## config.mk

```make
export PLATFORM = ihp-sg13g2
export DESIGN_NAME = dark_irq_timer
export DESIGN_NICKNAME = d
export VERILOG_FILES = /design/src/rtl/dark_irq_timer.sv
export SDC_FILE = /design/constraint.sdc
export NUM_CORES = 1
export LEC_CHECK = 0
export ABC_AREA = 1
export BUFFER_PORTS_ARGS = -buffer_cell sg13g2_buf_2
export CAP_MARGIN = 20
export CORE_UTILIZATION = 40
export CTS_CLUSTER_SIZE = 5
export DETAILED_ROUTE_END_ITERATION = 6
export MAX_ROUTING_LAYER = Metal4
export PLACE_DENSITY = 0.65
export SLEW_MARGIN = 20
export SYNTH_ARGS = -nofsm -noshare
export SYNTH_HDL_FRONTEND = slang
export SYNTH_SLANG_ARGS = --single-unit
```

## constraint.sdc

```tcl
create_clock -name clk -period 18.69 [get_ports clk]
set_clock_uncertainty 0.2 [all_clocks]
set_input_delay 1.869 -clock clk [delete_from_list [all_inputs] [get_ports clk]]
set_output_delay 1.869 -clock clk [all_outputs]
set_load 0.01 [all_outputs]
```

## src/rtl/dark_irq_timer.sv

```systemverilog
// -----------------------------------------------------------------------------
// dark_irq_timer
//   Multi-channel timer / interrupt controller for the darksocv IO space.
//   CHANNELS independent down-counters share one prescaler. Each channel runs
//   periodic or one-shot. On expiry it sets its pending flag. The flags are
//   masked by ENABLE and ORed into a single registered IRQ line. STATUS is
//   write-1-to-clear.
//
//   Register map (word index):
//     0          STATUS    R: pending bits   W: 1 clears bit n
//     1          ENABLE    R/W IRQ mask
//     2          PRESCALE  R/W tick every PRESCALE+1 cycles
//     3          reserved (reads 0)
//     4(n+1)+0   RELOAD[n] R/W
//     4(n+1)+1   COUNT[n]  RO
//     4(n+1)+2   CTRL[n]   R/W bit0 RUN, bit1 ONESHOT
//     4(n+1)+3   reserved (reads 0)
//     Unmapped channel slots read 0.
//
// Ports
//   clk    in   system clock, rising edge
//   res    in   asynchronous active-high reset
//   addr   in   word address (byte address bits [AW+1:2])
//   rd     in   read strobe (one cycle)
//   wr     in   write strobe (one cycle)
//   be     in   byte enables for wr
//   datai  in   write data
//   datao  out  registered read data, held until the next read
//   ack    out  pulses one cycle after rd or wr
//   pend   out  raw per-channel pending flags
//   irq    out  registered |(pend & enable)
// -----------------------------------------------------------------------------
module dark_irq_timer #(
  parameter int          CHANNELS = 4,
  parameter int          WIDTH    = 32,
  parameter logic [31:0] PSC_RST  = 32'd0,
  parameter int          AW       = $clog2(CHANNELS + 1) + 2
) (
  input  logic                clk,
  input  logic                res,
  input  logic [AW-1:0]       addr,
  input  logic                rd,
  input  logic                wr,
  input  logic [3:0]          be,
  input  logic [31:0]         datai,
  output logic [31:0]         datao,
  output logic                ack,
  output logic [CHANNELS-1:0] pend,
  output logic                irq
);

  localparam logic [AW-1:0] A_STATUS   = AW'(0);
  localparam logic [AW-1:0] A_ENABLE   = AW'(1);
  localparam logic [AW-1:0] A_PRESCALE = AW'(2);

  logic [CHANNELS-1:0] enable;
  logic [WIDTH-1:0]    prescale;
  logic [WIDTH-1:0]    psc;
  logic                tick;

  logic [WIDTH-1:0]    reload [CHANNELS];
  logic [WIDTH-1:0]    count  [CHANNELS];
  logic [CHANNELS-1:0] run;
  logic [CHANNELS-1:0] oneshot;

  logic [31:0]         wmask;
  logic [CHANNELS-1:0] reload_we;
  logic [CHANNELS-1:0] ctrl_we;
  logic [CHANNELS-1:0] start;
  logic [CHANNELS-1:0] stop;
  logic [CHANNELS-1:0] expire;
  logic [CHANNELS-1:0] clr;
  logic [31:0]         rdata;

  assign wmask = {{8{be[3]}}, {8{be[2]}}, {8{be[1]}}, {8{be[0]}}};
  assign tick  = (psc == '0);

  // Per-channel control decode.
  // NOTE: every variable driven here gets a default first; otherwise a path
  // that skips an assignment would make synthesis infer a latch.
  always_comb begin
    reload_we = '0;
    ctrl_we   = '0;
    start     = '0;
    stop      = '0;
    expire    = '0;
    for (int n = 0; n < CHANNELS; n++) begin
      reload_we[n] = wr && (addr == AW'(4 * (n + 1)));
      ctrl_we[n]   = wr && (addr == AW'(4 * (n + 1) + 2));
      // A RUN 0->1 write loads COUNT from RELOAD instead of a tick step.
      start[n]     = ctrl_we[n] && be[0] && datai[0] && !run[n];
      // A RUN ->0 write freezes COUNT, even on a tick edge.
      stop[n]      = ctrl_we[n] && be[0] && !datai[0];
      expire[n]    = tick && run[n] && !stop[n] && (count[n] == '0);
    end
    // The W1C mask is applied before expire is ORed in, so a set on the
    // same edge as a clear wins.
    clr = (wr && addr == A_STATUS) ?
          (datai[CHANNELS-1:0] & wmask[CHANNELS-1:0]) : '0;
  end

  // Read mux. Any address not decoded below reads 0.
  always_comb begin
    rdata = '0;
    case (addr)
      A_STATUS:   rdata[CHANNELS-1:0] = pend;
      A_ENABLE:   rdata[CHANNELS-1:0] = enable;
      A_PRESCALE: rdata[WIDTH-1:0]    = prescale;
      default: begin
        for (int n = 0; n < CHANNELS; n++) begin
          if (addr == AW'(4 * (n + 1)))     rdata[WIDTH-1:0] = reload[n];
          if (addr == AW'(4 * (n + 1) + 1)) rdata[WIDTH-1:0] = count[n];
          if (addr == AW'(4 * (n + 1) + 2)) rdata[1:0]       = {oneshot[n], run[n]};
        end
      end
    endcase
  end

  // Bus side, global registers, prescaler and IRQ.
  // NOTE: sequential state uses non-blocking assignments so every register
  // samples the pre-edge values. That is also why a read paired with a write
  // returns the old contents.
  always_ff @(posedge clk or posedge res) begin
    if (res) begin
      datao    <= '0;
      ack      <= 1'b0;
      irq      <= 1'b0;
      pend     <= '0;
      enable   <= '0;
      prescale <= PSC_RST[WIDTH-1:0];
      psc      <= PSC_RST[WIDTH-1:0];
    end else begin
      ack <= rd | wr;
      if (rd) datao <= rdata;

      if (wr && addr == A_ENABLE)
        enable <= (enable & ~wmask[CHANNELS-1:0]) | (datai[CHANNELS-1:0] & wmask[CHANNELS-1:0]);
      // A new PRESCALE is only picked up when psc next reloads.
      if (wr && addr == A_PRESCALE)
        prescale <= (prescale & ~wmask[WIDTH-1:0]) | (datai[WIDTH-1:0] & wmask[WIDTH-1:0]);

      if (tick) psc <= prescale;
      else      psc <= psc - WIDTH'(1);

      pend <= (pend & ~clr) | expire;
      irq  <= |(pend & enable);
    end
  end

  // Channel counters.
  // NOTE: the per-channel arrays are ordinary flops with visible reset
  // values, not a RAM, so they are reset along with everything else.
  always_ff @(posedge clk or posedge res) begin
    if (res) begin
      run     <= '0;
      oneshot <= '0;
      for (int n = 0; n < CHANNELS; n++) begin
        reload[n] <= '0;
        count[n]  <= '0;
      end
    end else begin
      for (int n = 0; n < CHANNELS; n++) begin
        if (reload_we[n])
          reload[n] <= (reload[n] & ~wmask[WIDTH-1:0]) | (datai[WIDTH-1:0] & wmask[WIDTH-1:0]);

        if (ctrl_we[n] && be[0]) oneshot[n] <= datai[1];

        if (start[n]) begin
          run[n]   <= 1'b1;
          count[n] <= reload[n];
        end else if (stop[n]) begin
          run[n] <= 1'b0;
        end else if (tick && run[n]) begin
          if (count[n] != '0) begin
            count[n] <= count[n] - WIDTH'(1);
          end else if (oneshot[n]) begin
            run[n] <= 1'b0;
          end else begin
            count[n] <= reload[n];
          end
        end
      end
    end
  end

endmodule

```

Word-level counts from Yosys, hierarchy flattened
Index checks and enable logic that the tools add are counted.
{ "classes": {"bitwise": 21, "n_reduce_logical": 81, "n_addsub": 5, "mux": 57, "n_eq_ne": 26} }
{ "op_table": {"columns": ["operator", "count"], "rows": [
  ["32-bit two-way mux", 30],
  ["32-bit bitwise AND", 6],
  ["32-bit zero test", 5],
  ["32-bit OR", 5],
  ["32-bit by 1-bit subtractor with 32-bit output, second input constant", 5],
  ["32-bit nonzero test", 4],
  ["28-bit case mux with 2 select lines", 1],
  ["1-bit logical AND", 39],
  ["32-bit inverter", 1],
  ["5-bit by 4-bit == test with 1-bit output, second input constant", 6],
  ["3-bit AND reduction", 8],
  ["3-bit nonzero test", 8],
  ["1-bit two-way mux", 20],
  ["4-bit bitwise AND", 4],
  ["5-bit by 3-bit == test with 1-bit output, second input constant", 3],
  ["5-bit == test, second input constant", 3],
  ["3-bit by 1-bit inequality test with 1-bit output, second input constant", 4],
  ["3-bit inequality test, second input constant", 4],
  ["4-bit case mux with 3 select lines", 1],
  ["1-bit zero test", 9],
  ["2-bit two-way mux", 4],
  ["2-bit inequality test, second input constant", 4],
  ["4-bit inverter", 2],
  ["4-bit OR", 2],
  ["9 further kinds", 12]
]} }
{ "word_totals": {"inputBits": 45, "reg_bits": 370, "out_inout_bits": 38, "word_cells": 213} }

Longest topological paths before layout
Gate-level depths: netlist of run 1.
{ "depth": {"depth_word": 15, "ltp_mapped": 25, "mapped_depth_nobuf": 20} }

Least setup slack after synthesis of run 1
No wires, ideal clock.
{ "synth_timing": {"path_type": "input -> register", "start": "input addr[0]", "end": "register count[32] in the netlist's numbering", "t_required_ps": 18371, "setup_ps": 119, "path_slack_ps": 15268, "n_path_buf": 4, "cell_stages": 11, "arrival_time_ps": 3103, "cell_sequence": "buf_1 > nor2_1 > nor2b_1 > nand2_1 > nor3_1 > inv_1 > buf_1 > buf_1 > buf_1 > nand3_1 > nand2_1"} }
{ "synth_between": {"elab_chain_len": 7, "word_cells_on_any_way": 11, "classes_between": "eq/ne: 3; mux: 1; reduce/logical: 7"} }
{ "synth_rtl": {"columns": ["item", "line", "source"], "rows": [
  ["from (decl)", "41", "input logic [AW-1:0] addr,"],
  ["5-bit by 4-bit == test with 1-bit output (*)", "89", "ctrl_we[n] = wr && (addr == AW'(4 * (n + 1) + 2));"],
  ["1-bit logical AND (*)", "89", null],
  ["1-bit logical AND (*)", "91, 93", null],
  ["1-bit logical AND (2 in series)", "91", "start[n] = ctrl_we[n] && be[0] && datai[0] && !run[n];"],
  ["3-bit by 1-bit inequality test with 1-bit output (no line) (tied with other cells)", null, null],
  ["3-bit AND reduction (no line)", null, null],
  ["to (signal, indexed assignment)", "170", "count[n] <= reload[n];"],
  ["to (signal, indexed assignment)", "175", "count[n] <= count[n] - WIDTH'(1);"],
  ["to (signal, indexed assignment)", "179", "count[n] <= reload[n];"],
  ["to (decl)", "62", "logic [WIDTH-1:0] count [CHANNELS];"]
]} }
Mark *: on every way between the ends. The rest lies on a longest branch, timed or not.
A chain may end at the register's enable or synchronous reset.

Final worst setup path of run 1
{ "layout_timing": {"start": "register count[0] in the netlist's numbering", "end": "register count[31] in the netlist's numbering"} }
{ "layout_between": {"elab_chain_len": 5, "word_cells_on_any_way": 8, "classes_between": "add/sub: 1; eq/ne: 1; mux: 4; reduce/logical: 2"} }
{ "layout_rtl": {"columns": ["item", "line", "source"], "rows": [
  ["32-bit by 1-bit subtractor with 32-bit output or 32-bit nonzero test (tied branches)", "175, 174", null],
  ["32-bit two-way mux", "174", "if (count[n] != '0) begin"],
  ["32-bit two-way mux", "173", "end else if (tick && run[n]) begin"],
  ["32-bit two-way mux", "171", "end else if (stop[n]) begin"],
  ["32-bit two-way mux", "168", "if (start[n]) begin"]
]} }
Several ways; a longest one is shown, not always the timed one. The select of a mux whose other input is x is not followed.

==> results of run 1 <==
## power breakdown
group	total (mW)	switching (mW)	internal [mW]
Sequential	1.33	0.0824	1.24
Combinational	0.939	0.583	0.356
Clock	1.06	0.304	0.751
## worst paths after layout
path,startpoint,to,slack (ns),cells after the start
min in group asynchronous,res,psc[28]$_DFF_PP0_,1.64,2
worst max-delay path,count[0]$_DFFE_PP0P_,count[31]$_DFFE_PP0P_,14.39,17
worst max register to register,count[0]$_DFFE_PP0P_,count[31]$_DFFE_PP0P_,14.39,17
max in group asynchronous,res,reload[45]$_DFFE_PP0P_,14.98,9
worst min-delay path,psc[0]$_DFF_PP0_,psc[0]$_DFF_PP0_,0.07,1
worst min register to register,psc[0]$_DFF_PP0_,psc[0]$_DFF_PP0_,0.07,1
## logic make-up (layout without fill, tap and decap cells)
family                 Yosys count  after routing  synth area share
AND/OR/NAND/NOR               1446           1446            0.3095
AO/OA/AOI/OAI                  389            389           0.09715
multiplexers                     7              7          0.003247
flip-flops                     370            370            0.4635
XOR/XNOR                        75             75           0.02784
buffers and inverters          479            664           0.09882
## critical path, cell delays in order (launching register included)
cell and delay (ns):
dfrbpq_1 0.26, nor2_2 0.13, nand4_1 0.28, nor3_2 0.23, nand4_1 0.33, nor3_2 0.20
nand4_1 0.29, nor3_2 0.22, nand4_1 0.41, nor3_2 0.19, nand4_1 0.46, nand2_1 0.26
buf_1 0.21, buf_1 0.21, nand2_1 0.10, nand2_1 0.06, nand2_1 0.06, nand2_1 0.05
## per-layer routing
| metal | track usage | wire (um) | up-vias |
|---|---|---|---|
| Metal1 | - | - | 9601 |
| Metal2 | 0.2471 | 46760 | 9381 |
| Metal3 | 0.1583 | 41760 | 825 |
| Metal4 | 0.005993 | 6516 | 0 |
| Metal5 | - | 0 | - |
## cell usage after synthesis, drive strengths merged (5+ instances only)
cell / count
a21oi: 26
a221oi: 19
a22oi: 88
and4: 5
buf: 245
dfrbpq: 370
inv: 234
mux2: 7
nand2: 872
nand2b: 23
nand3: 252
nand4: 28
nor2: 117
nor2b: 62
nor3: 50
nor4: 29
o21ai: 253
xnor2: 66
xor2: 9
## per-stage QoR
stage / power [mW] / utilization / area (um^2)
6_report: 3.322 / 0.4497 / 43490
5_1_grt: 3.469 / 0.4497 / 43490
3_5_place_dp: 2.246 / 0.4042 / 39090
3_3_place_gp: 2.220 / 0.4042 / 39090
2_1_floorplan: 2.156 / - / 39110
4_1_cts: 3.306 / 0.4497 / 43490
## registers in the layout, summed over array words and instances, names as in the netlist
register	flops
oneshot	4
pend	4
run	4
prescale	32
ack	1
enable	4
irq	1
datao	32
psc	32
count	128
reload	128
## layout make-up
class | instances | share of cell area
inverter | 234 | 0.02941
sequential | 370 | 0.4168
timing repair buffer | 333 | 0.05899
clock buffer | 97 | 0.1012
multi-input combinational | 1917 | 0.3937
## placed cells by master, fill, tap and decap left out, drive strengths merged
cell and n:
and2 3, a21o 3, nand4 28, a21oi 26
nor2b 62, a22oi 88, xor2 9, dfrbpq 370
mux2 7, buf 430, nand3b 2, nor4 29
nand2 872, a221oi 19, xnor2 66, nor2 117
or2 2, o21ai 253, nor3 50, and3 1
inv 234, nand3 252, and4 5, nand2b 23
==> flow_metrics.py, run 1 <==
metrics = {
    "outcome": {
        "outcome": "finished, violations left",
        "violations": "max-fanout violations",
    },
    "synth": {
        "postSynthAreaPerCell_um2": 14.14,
        "ys_ff_latch": 370,
        "netlist.area_leader.share": 0.4635,
        "synth_area_leaders": "dfrbpq_1 (46%), nand2_1 (14%), o21ai_1 (5.9%)",
        "synthesis.area_um2": 39110,
        "synth_nets": 2811,
        "synthCells": 2766,
        "yosys.area.top_type": "dfrbpq_1",
        "yosysSeqAreaShare": 0.4635,
        "synth_top_flop_cell": "dfrbpq_1",
        "synth_cell_types": 34,
        "yosysWarnings": 1,
    },
    "timing": {
        "finalCriticalPeriod_ns": 4.305,
        "hold_viol_final": 0,
        "finalSetupViolations": 0,
        "whs_ns": 0.06983,
        "period_share": 0.2303,
        "setup_tns_ns": 0,
        "tightestPinTransition_ns": 0.5044,
        "max_freq_ghz": 0.2323,
        "drv_fanout": 1,
        "layout_setup_ws_ns": 14.39,
        "final_max_slew_viol_count": 0,
        "rsz0062_at_grt": "false",
        "relSlewSlack": 0.7989,
    },
    "pwr": {
        "p_leak_nw": 3588,
        "vdd_drop_max_v": 0.002401,
        "power_density_nw_per_um2": 76.39,
    },
    "setup_path": {
        "critPathLaunchType": "register",
        "end_kind": "register",
        "critPathRequiredTime_ns": 18.69,
        "worstPathArrival_ns": 4.30,
        "path_class": "reg -> reg",
        "crit_fanout": 8,
    },
    "run": {
        "maxCapViolCount": 0,
    },
    "grt": {
        "grt_max_degree": 17,
        "antenna_found_initial": 0,
        "grt_pass1_wl_um": 142200,
        "grt_overflow_total": 0,
        "grt_use_total": 0.1388,
        "grt_pass1_vias": 19520,
    },
    "routing": {
        "wl_per_cell_um": 32.20,
        "drt-total-wl_um": 95040,
        "dr_total_vias": 19810,
        "vias_per_cell": 6.712,
        "drtAntennaViolNets": 0,
        "drc": 0,
        "drt_iter0_drc": 1343,
        "firstDrtPassIters": 5,
    },
    "floorplan": {
        "initial_core_util": 0.4044,
        "die_w_um": 347.7,
        "die_h_um": 347.7,
        "dieArea_um2": 120900,
        "fp-row-count": 82,
        "ios": 83,
        "core_um2": 96710,
        "n_tap_cell": 0,
    },
    "layout": {
        "ff_latch_area_um2": 18130,
        "multi_input_area_um2": 17120,
        "drive_gt1_frac": 0.1128,
        "syn2layout_area_growth_pct": 11.20,
        "antenna_cells": 0,
        "nFillCells": 5808,
        "stdcell_count": 2951,
        "fin_nets": 2992,
    },
    "cts": {
        "holdBufCountCts": 0,
        "cts_setup_buffers": 0,
        "cts_tree": "built",
        "clock_sinks": 370,
        "cts_made_buffers": 91,
        "cts_resized": 0,
        "cts_root_buf": "buf_16",
        "worstSkewPairLatency_ns": 0.32,
        "clockBufferDepth": 3,
        "clk_pin_slew_worst_paths_ns": 0.02,
        "htreeDepth": 4,
    },
    "placement": {
        "place_ws_ns": 14.41,
        "hpwlAfterDp_um": 75320,
        "port_buffers": 82,
        "gp_routability_congestion": 0.6360,
        "dp.cells": 2854,
    },
    "min_path": {
        "hp-class": "reg -> reg",
    },
}
Power figures use the tool's default switching activity.
==> run 2: changes to the inputs <==
Settings changed: ABC_AREA 1 to 0, PLACE_DENSITY 0.65 to 0.67.
Clock period 18.69 ns to 3.5 ns, I/O delays scaled along.
==> flow_metrics.py, run 2 <==
metrics = {
    "outcome": {
        "outcome": "finished, violations left",
        "violations": "max-fanout violations",
    },
    "floorplan": {
        "ios": 83,
        "die_h_um": 338.9,
        "n_tap_cell": 0,
        "fp-row-count": 80,
        "die_w_um": 338.9,
        "core_um2": 91740,
        "dieArea_um2": 114800,
        "initial_core_util": 0.4027,
    },
    "synth": {
        "yosysWarnings": 1,
        "synth_cell_types": 34,
        "synthMuxAreaShare": 0.06583,
        "synth_area_leaders": "dfrbpq_1 (49%), mux2_1 (6.6%), o21ai_1 (5.4%)",
        "synth_compound_area_frac": 0.1667,
        "synth-xor-area-share": 0.01376,
        "synth_comb_area_leader": "compound AO/OA/AOI/OAI gates",
        "yosysSeqAreaShare": 0.4908,
        "synth_nets": 2297,
        "synth_common_cells": "dfrbpq_1 (370), o21ai_1 (218), buf_1 (199), a22oi_1 (175), a21oi_1 (162)",
        "postSynthAreaPerCell_um2": 16.40,
        "yosysMostFrequentCell": "dfrbpq_1",
        "yosys.area.top_type": "dfrbpq_1",
        "synth-simple-area-share": 0.1637,
        "netlist.area_leader.share": 0.4908,
        "synth_top_flop_cell": "dfrbpq_1",
        "ys_ff_latch": 370,
        "synthCells": 2252,
        "synthesis.area_um2": 36940,
    },
    "cts": {
        "worstSkewPairLatency_ns": 0.32,
        "cts_tree": "built",
        "htreeDepth": 4,
        "clockBufferDepth": 3,
        "clock_sinks": 370,
        "cts_root_buf": "buf_16",
        "clk_pin_slew_worst_paths_ns": 0.02,
        "cts_made_buffers": 91,
        "cts_resized": 0,
    },
    "setup_path": {
        "rr_worst_depth": 10,
        "crit_fanout": 8,
        "critPathRequiredTime_ns": 3.49,
        "worstPathArrival_ns": 3.07,
        "r2r_end": "count[1]$_DFFE_PP0P_",
        "path_class": "reg -> reg",
        "reg2reg_from": "count[7]$_DFFE_PP0P_",
        "critPathLaunchType": "register",
        "reg2reg_setup_slack_ns": 0.42,
        "end_kind": "register",
    },
    "timing": {
        "relSlewSlack": 0.6243,
        "setup_tns_ns": 0,
        "tightestPinTransition_ns": 0.9420,
        "finalSetupViolations": 0,
        "finalCriticalPeriod_ns": 3.082,
        "period_share": 0.8807,
        "hold_viol_final": 0,
        "final_max_slew_viol_count": 0,
        "rsz0062_at_grt": "false",
        "drv_fanout": 1,
        "max_freq_ghz": 0.3244,
    },
    "layout": {
        "layout_common_cells": "dfrbpq_1 (370), o21ai_1 (218), buf_1 (211), a22oi_1 (175), a21oi_1 (162)",
        "syn2layout_area_growth_pct": 10.83,
        "drive_gt1_frac": 0.09552,
        "final_common_cell": "dfrbpq_1",
        "utilization": 0.4463,
        "reg_top3": "count: 128 flops, reload: 128 flops",
        "antenna_cells": 0,
        "stdcell_count": 2345,
        "fin_nets": 2386,
    },
    "min_path": {
        "hold_depth": 3,
        "min-delay-start": "datai[1]",
        "hp-class": "in -> reg",
        "hold-path-endpoint": "prescale[1]$_DFFE_PP0P_",
    },
    "routing": {
        "firstDrtPassIters": 5,
        "vias_per_cell": 7.618,
        "drc": 0,
        "metal3_length_um": 43560,
        "drt_iter0_drc": 1514,
        "wl_per_cell_um": 38.87,
        "drt-total-wl_um": 91140,
        "dr_total_vias": 17870,
        "dr_wl_metal4_um": 5715,
        "wl_metal2_um": 41870,
        "drtAntennaViolNets": 0,
    },
    "placement": {
        "port_buffers": 82,
        "hpwlAfterDp_um": 71000,
        "gp_routability_congestion": 0.6582,
        "dp.cells": 2241,
    },
    "grt": {
        "grt_pass1_vias": 17370,
        "antenna_found_initial": 0,
        "grt_max_degree": 17,
        "grt_overflow_total": 0,
        "grt_use_total": 0.1400,
        "grt_pass1_wl_um": 135000,
    },
    "pwr": {
        "vdd_drop_max_v": 0.005582,
        "p_leak_nw": 3468,
        "finalPower_mw": 12.75,
        "power_density_nw_per_um2": 311.5,
    },
    "run": {
        "maxCapViolCount": 0,
    },
}
==> run 2: changes by cell type after synthesis, sizes merged, moves of 87 or more <==
cell / delta
nand3: -168
a22oi: +87
a21oi: +136
inv: -115
nand2: -712
mux2: +127
==> run 2: layout make-up <==
cell class              count  area (um^2)
clock buffers              97         4400
inverters                 119        653.2
repair buffers            321         2615
fillers                  5282        50800
flip-flops and latches    370        18130
multi-input cells        1438        15140
==> run 2: worst max path at each step <==
stage	from	to	slack [ns]	cells after the start
after global routing	count[7]$_DFFE_PP0P_	count[2]$_DFFE_PP0P_	0.22	10
after detailed placement	count[7]$_DFFE_PP0P_	count[2]$_DFFE_PP0P_	0.52	10
after global placement	count[7]$_DFFE_PP0P_	count[2]$_DFFE_PP0P_	0.58	10
final	count[7]$_DFFE_PP0P_	count[1]$_DFFE_PP0P_	0.42	10
after CTS	count[7]$_DFFE_PP0P_	count[2]$_DFFE_PP0P_	0.43	10
after floorplan	res	ack$_DFF_PP0_	1.14	1
==> run 2: power by group <==
part	internal, mW	switching [mW]
combinational	0.280	0.391
clock	4.01	1.60
sequential	6.17	0.296
total	10.5	2.29
==> run 2: timing repair <==
| item | CTS | global route |
|---|---|---|
| hold buffers | 7 | 0 |
| hold endpoints to repair | 7 | 0 |
| setup buffers | 0 | 0 |
==> run 2: cell families (layout without fill, tap and decap cells) <==
logic type                count (synthesis)  count (layout)
muxes                                   134             134
buffers and inverters                   444             537
and+or+nand+nor                         655             655
xor gates and xnor gates                 35              35
DFF                                     370             370
AOI/OAI and AO/OA                       614             614
==> run 2: stage by stage <==
stage | area [um^2] | worst slack (ns) | hold WS (ns)
2_1_floorplan | 36940 | 1.140 | 0.07133
3_5_place_dp | 36420 | 0.5204 | 0.08816
3_3_place_gp | 36420 | 0.5821 | 0.08601
5_1_grt | 40940 | 0.2206 | 0.01187
4_1_cts | 40940 | 0.4310 | 0.003701
6_report | 40940 | 0.4175 | 0.04255
==> run 2: critical path, cell delays in order, from the launching register on <==
cell	delay, ns
dfrbpq_1	0.25
nor4_1	0.45
nand4_1	0.43
buf_1	0.23
nor2_2	0.09
and4_1	0.28
o21ai_1	0.50
buf_2	0.23
buf_1	0.13
a21oi_1	0.10
a21oi_1	0.05
==> run 2: routing by layer <==
layer   share of wire  global-route usage  vias to the layer above
Metal1              -                   -                     8404
Metal2           0.46              0.2358                     8511
Metal3           0.48              0.1721                      950
Metal4          0.063            0.003557                        0
Metal5              0                   -                        -
==> run 3: changes to the inputs <==
Settings changed: PLACE_DENSITY 0.67 to not set.
==> flow_metrics.py, run 3 (synthesized netlist as in run 2, its figures left out) <==
metrics = {
    "outcome": {
        "outcome": "finished, violations left",
        "violations": "max-fanout violations",
    },
    "cts": {
        "cts_resized": 0,
        "worstSkewPairLatency_ns": 0.33,
        "cts_root_buf": "buf_16",
        "clk_pin_slew_worst_paths_ns": 0.02,
        "cts_tree": "built",
        "clockBufferDepth": 3,
        "htreeDepth": 4,
        "cts_made_buffers": 91,
        "clock_sinks": 370,
    },
    "floorplan": {
        "die_h_um": 338.9,
        "initial_core_util": 0.4027,
        "die_w_um": 338.9,
        "n_tap_cell": 0,
        "dieArea_um2": 114800,
        "core_um2": 91740,
        "fp-row-count": 80,
        "ios": 83,
    },
    "pwr": {
        "seqPwrFrac": 0.506,
        "power.switching_mw": 2.310,
        "vdd_drop_max_v": 0.01543,
        "finalPower_mw": 12.77,
        "p_int_mw": 10.46,
        "clkPwrFrac": 0.441,
        "power_density_nw_per_um2": 312.5,
        "p_comb_frac": 0.053,
        "p_sw_frac": 0.1809,
        "p_leak_nw": 3476,
    },
    "routing": {
        "wl_metal2_um": 42810,
        "dr_wl_metal4_um": 5859,
        "firstDrtPassIters": 5,
        "wl_per_cell_um": 39.22,
        "drt_iter0_drc": 1477,
        "dr_total_vias": 17590,
        "drtAntennaViolNets": 0,
        "metal3_length_um": 43140,
        "routed.top_layer": "Metal4",
        "drt-total-wl_um": 91810,
        "vias_per_cell": 7.514,
        "drc": 0,
    },
    "layout": {
        "antenna_cells": 0,
        "syn2layout_area_growth_pct": 10.64,
        "final_common_cell": "dfrbpq_1",
        "reg_top3": "count: 128 flops, reload: 128 flops",
        "drive_gt1_frac": 0.09184,
        "multi_input_area_um2": 15140,
        "utilization": 0.4455,
        "fin_nets": 2382,
        "fin_area_um2": 40870,
        "nFillCells": 5255,
        "ff_latch_area_um2": 18130,
        "layout_common_cells": "dfrbpq_1 (370), o21ai_1 (218), buf_1 (217), a22oi_1 (175), a21oi_1 (162)",
        "stdcell_count": 2341,
    },
    "setup_path": {
        "path_class": "reg -> reg",
        "rr_worst_depth": 8,
        "cp_cell_sequence": "nor4_2 > nand3_1 > or3_1 > a221oi_1 > buf_1 > buf_1 > a21oi_1 > a21oi_1",
        "end_kind": "register",
        "crit_fanout": 7,
        "critPathRequiredTime_ns": 3.49,
        "worstPathArrival_ns": 2.77,
        "slowest_delay_ns": 0.57,
        "critPathLaunchType": "register",
        "crit_path_top_delay_cell": "a221oi_1",
    },
    "timing": {
        "max_freq_ghz": 0.3594,
        "drv_fanout": 1,
        "rsz0062_at_grt": "false",
        "finalSetupViolations": 0,
        "finalCriticalPeriod_ns": 2.783,
        "setup_tns_ns": 0,
        "final_max_slew_viol_count": 0,
        "relSlewSlack": 0.6274,
        "tightestPinTransition_ns": 0.9344,
        "hold_viol_final": 0,
        "period_share": 0.7951,
    },
    "placement": {
        "dp.cells": 2238,
        "hpwlAfterDp_um": 72560,
        "port_buffers": 82,
        "gp_routability_congestion": 0.6495,
        "place_area_um2": 36370,
    },
    "grt": {
        "grt_max_degree": 17,
        "grt_overflow_total": 0,
        "grt_pass1_wl_um": 134600,
        "grt_use_total": 0.1408,
        "antenna_found_initial": 0,
        "grt_pass1_vias": 17210,
    },
    "min_path": {
        "hp-class": "in -> reg",
        "hold_depth": 3,
    },
    "run": {
        "maxCapViolCount": 0,
    },
}
## run 3: worst paths after layout
check	startpoint	to	slack, ns
hold / removal	datai[16]	prescale[16]$_DFFE_PP0P_	0.05
setup / recovery	psc[0]$_DFF_PP0_	count[125]$_DFFE_PP0P_	0.72
hold reg to reg	datao[6]$_DFFE_PP0P_	datao[6]$_DFFE_PP0P_	0.09
max in group asynchronous	res	datao[23]$_DFFE_PP0P_	1.98
setup reg to reg	psc[0]$_DFF_PP0_	count[125]$_DFFE_PP0P_	0.72
min in group asynchronous	res	prescale[21]$_DFFE_PP0P_	0.23
## run 3: through the flow
| stage | worst slack [ns] | hold WS, ns |
|---|---|---|
| global placement | 0.7738 | 0.08640 |
| CTS | 0.7275 | 0.009562 |
| finish | 0.7172 | 0.05162 |
| global route | 0.4913 | 0.01420 |
| floorplan | 1.140 | 0.07133 |
| detailed placement | 0.7496 | 0.08720 |
## run 3: final cells by class
cell class / count / area share
Timing Repair Buffer: 317 / 0.06229
Sequential cell: 370 / 0.4435
Multi-Input combinational cell: 1438 / 0.3706
Inverter: 119 / 0.01598
Clock buffer: 97 / 0.1077
## run 3: per-layer routing
metal / up-vias / GRT usage
Metal5: - / -
Metal4: 0 / 0.007480
Metal3: 827 / 0.1698
Metal2: 8368 / 0.2376
Metal1: 8395 / -
## run 3: power groups by stage
stage	clock [mW]	combinational [mW]	sequential, mW
2_1_floorplan	0	0.537	6.35
3_3_place_gp	0	0.645	6.48
3_5_place_dp	0	0.660	6.49
4_1_cts	5.62	0.669	6.45
5_1_grt	5.80	0.741	6.50
6_report	5.63	0.674	6.46
## run 3: worst max-delay path, delay by kind of cell, from the launching register on
| family | cells | cell delay (ns) |
|---|---|---|
| buffers and inverters | 2 | 0.44 |
| flip-flops | 1 | 0.21 |
| AND/OR/NAND/NOR | 3 | 1.03 |
| AO/OA/AOI/OAI | 3 | 0.76 |
## run 3: timing repair
action / CTS / global route
setup buffers: 0 / 0
endpoints found under the setup margin: 0 / 0
hold endpoints to repair: 6 / 0
hold buffers: 6 / 0
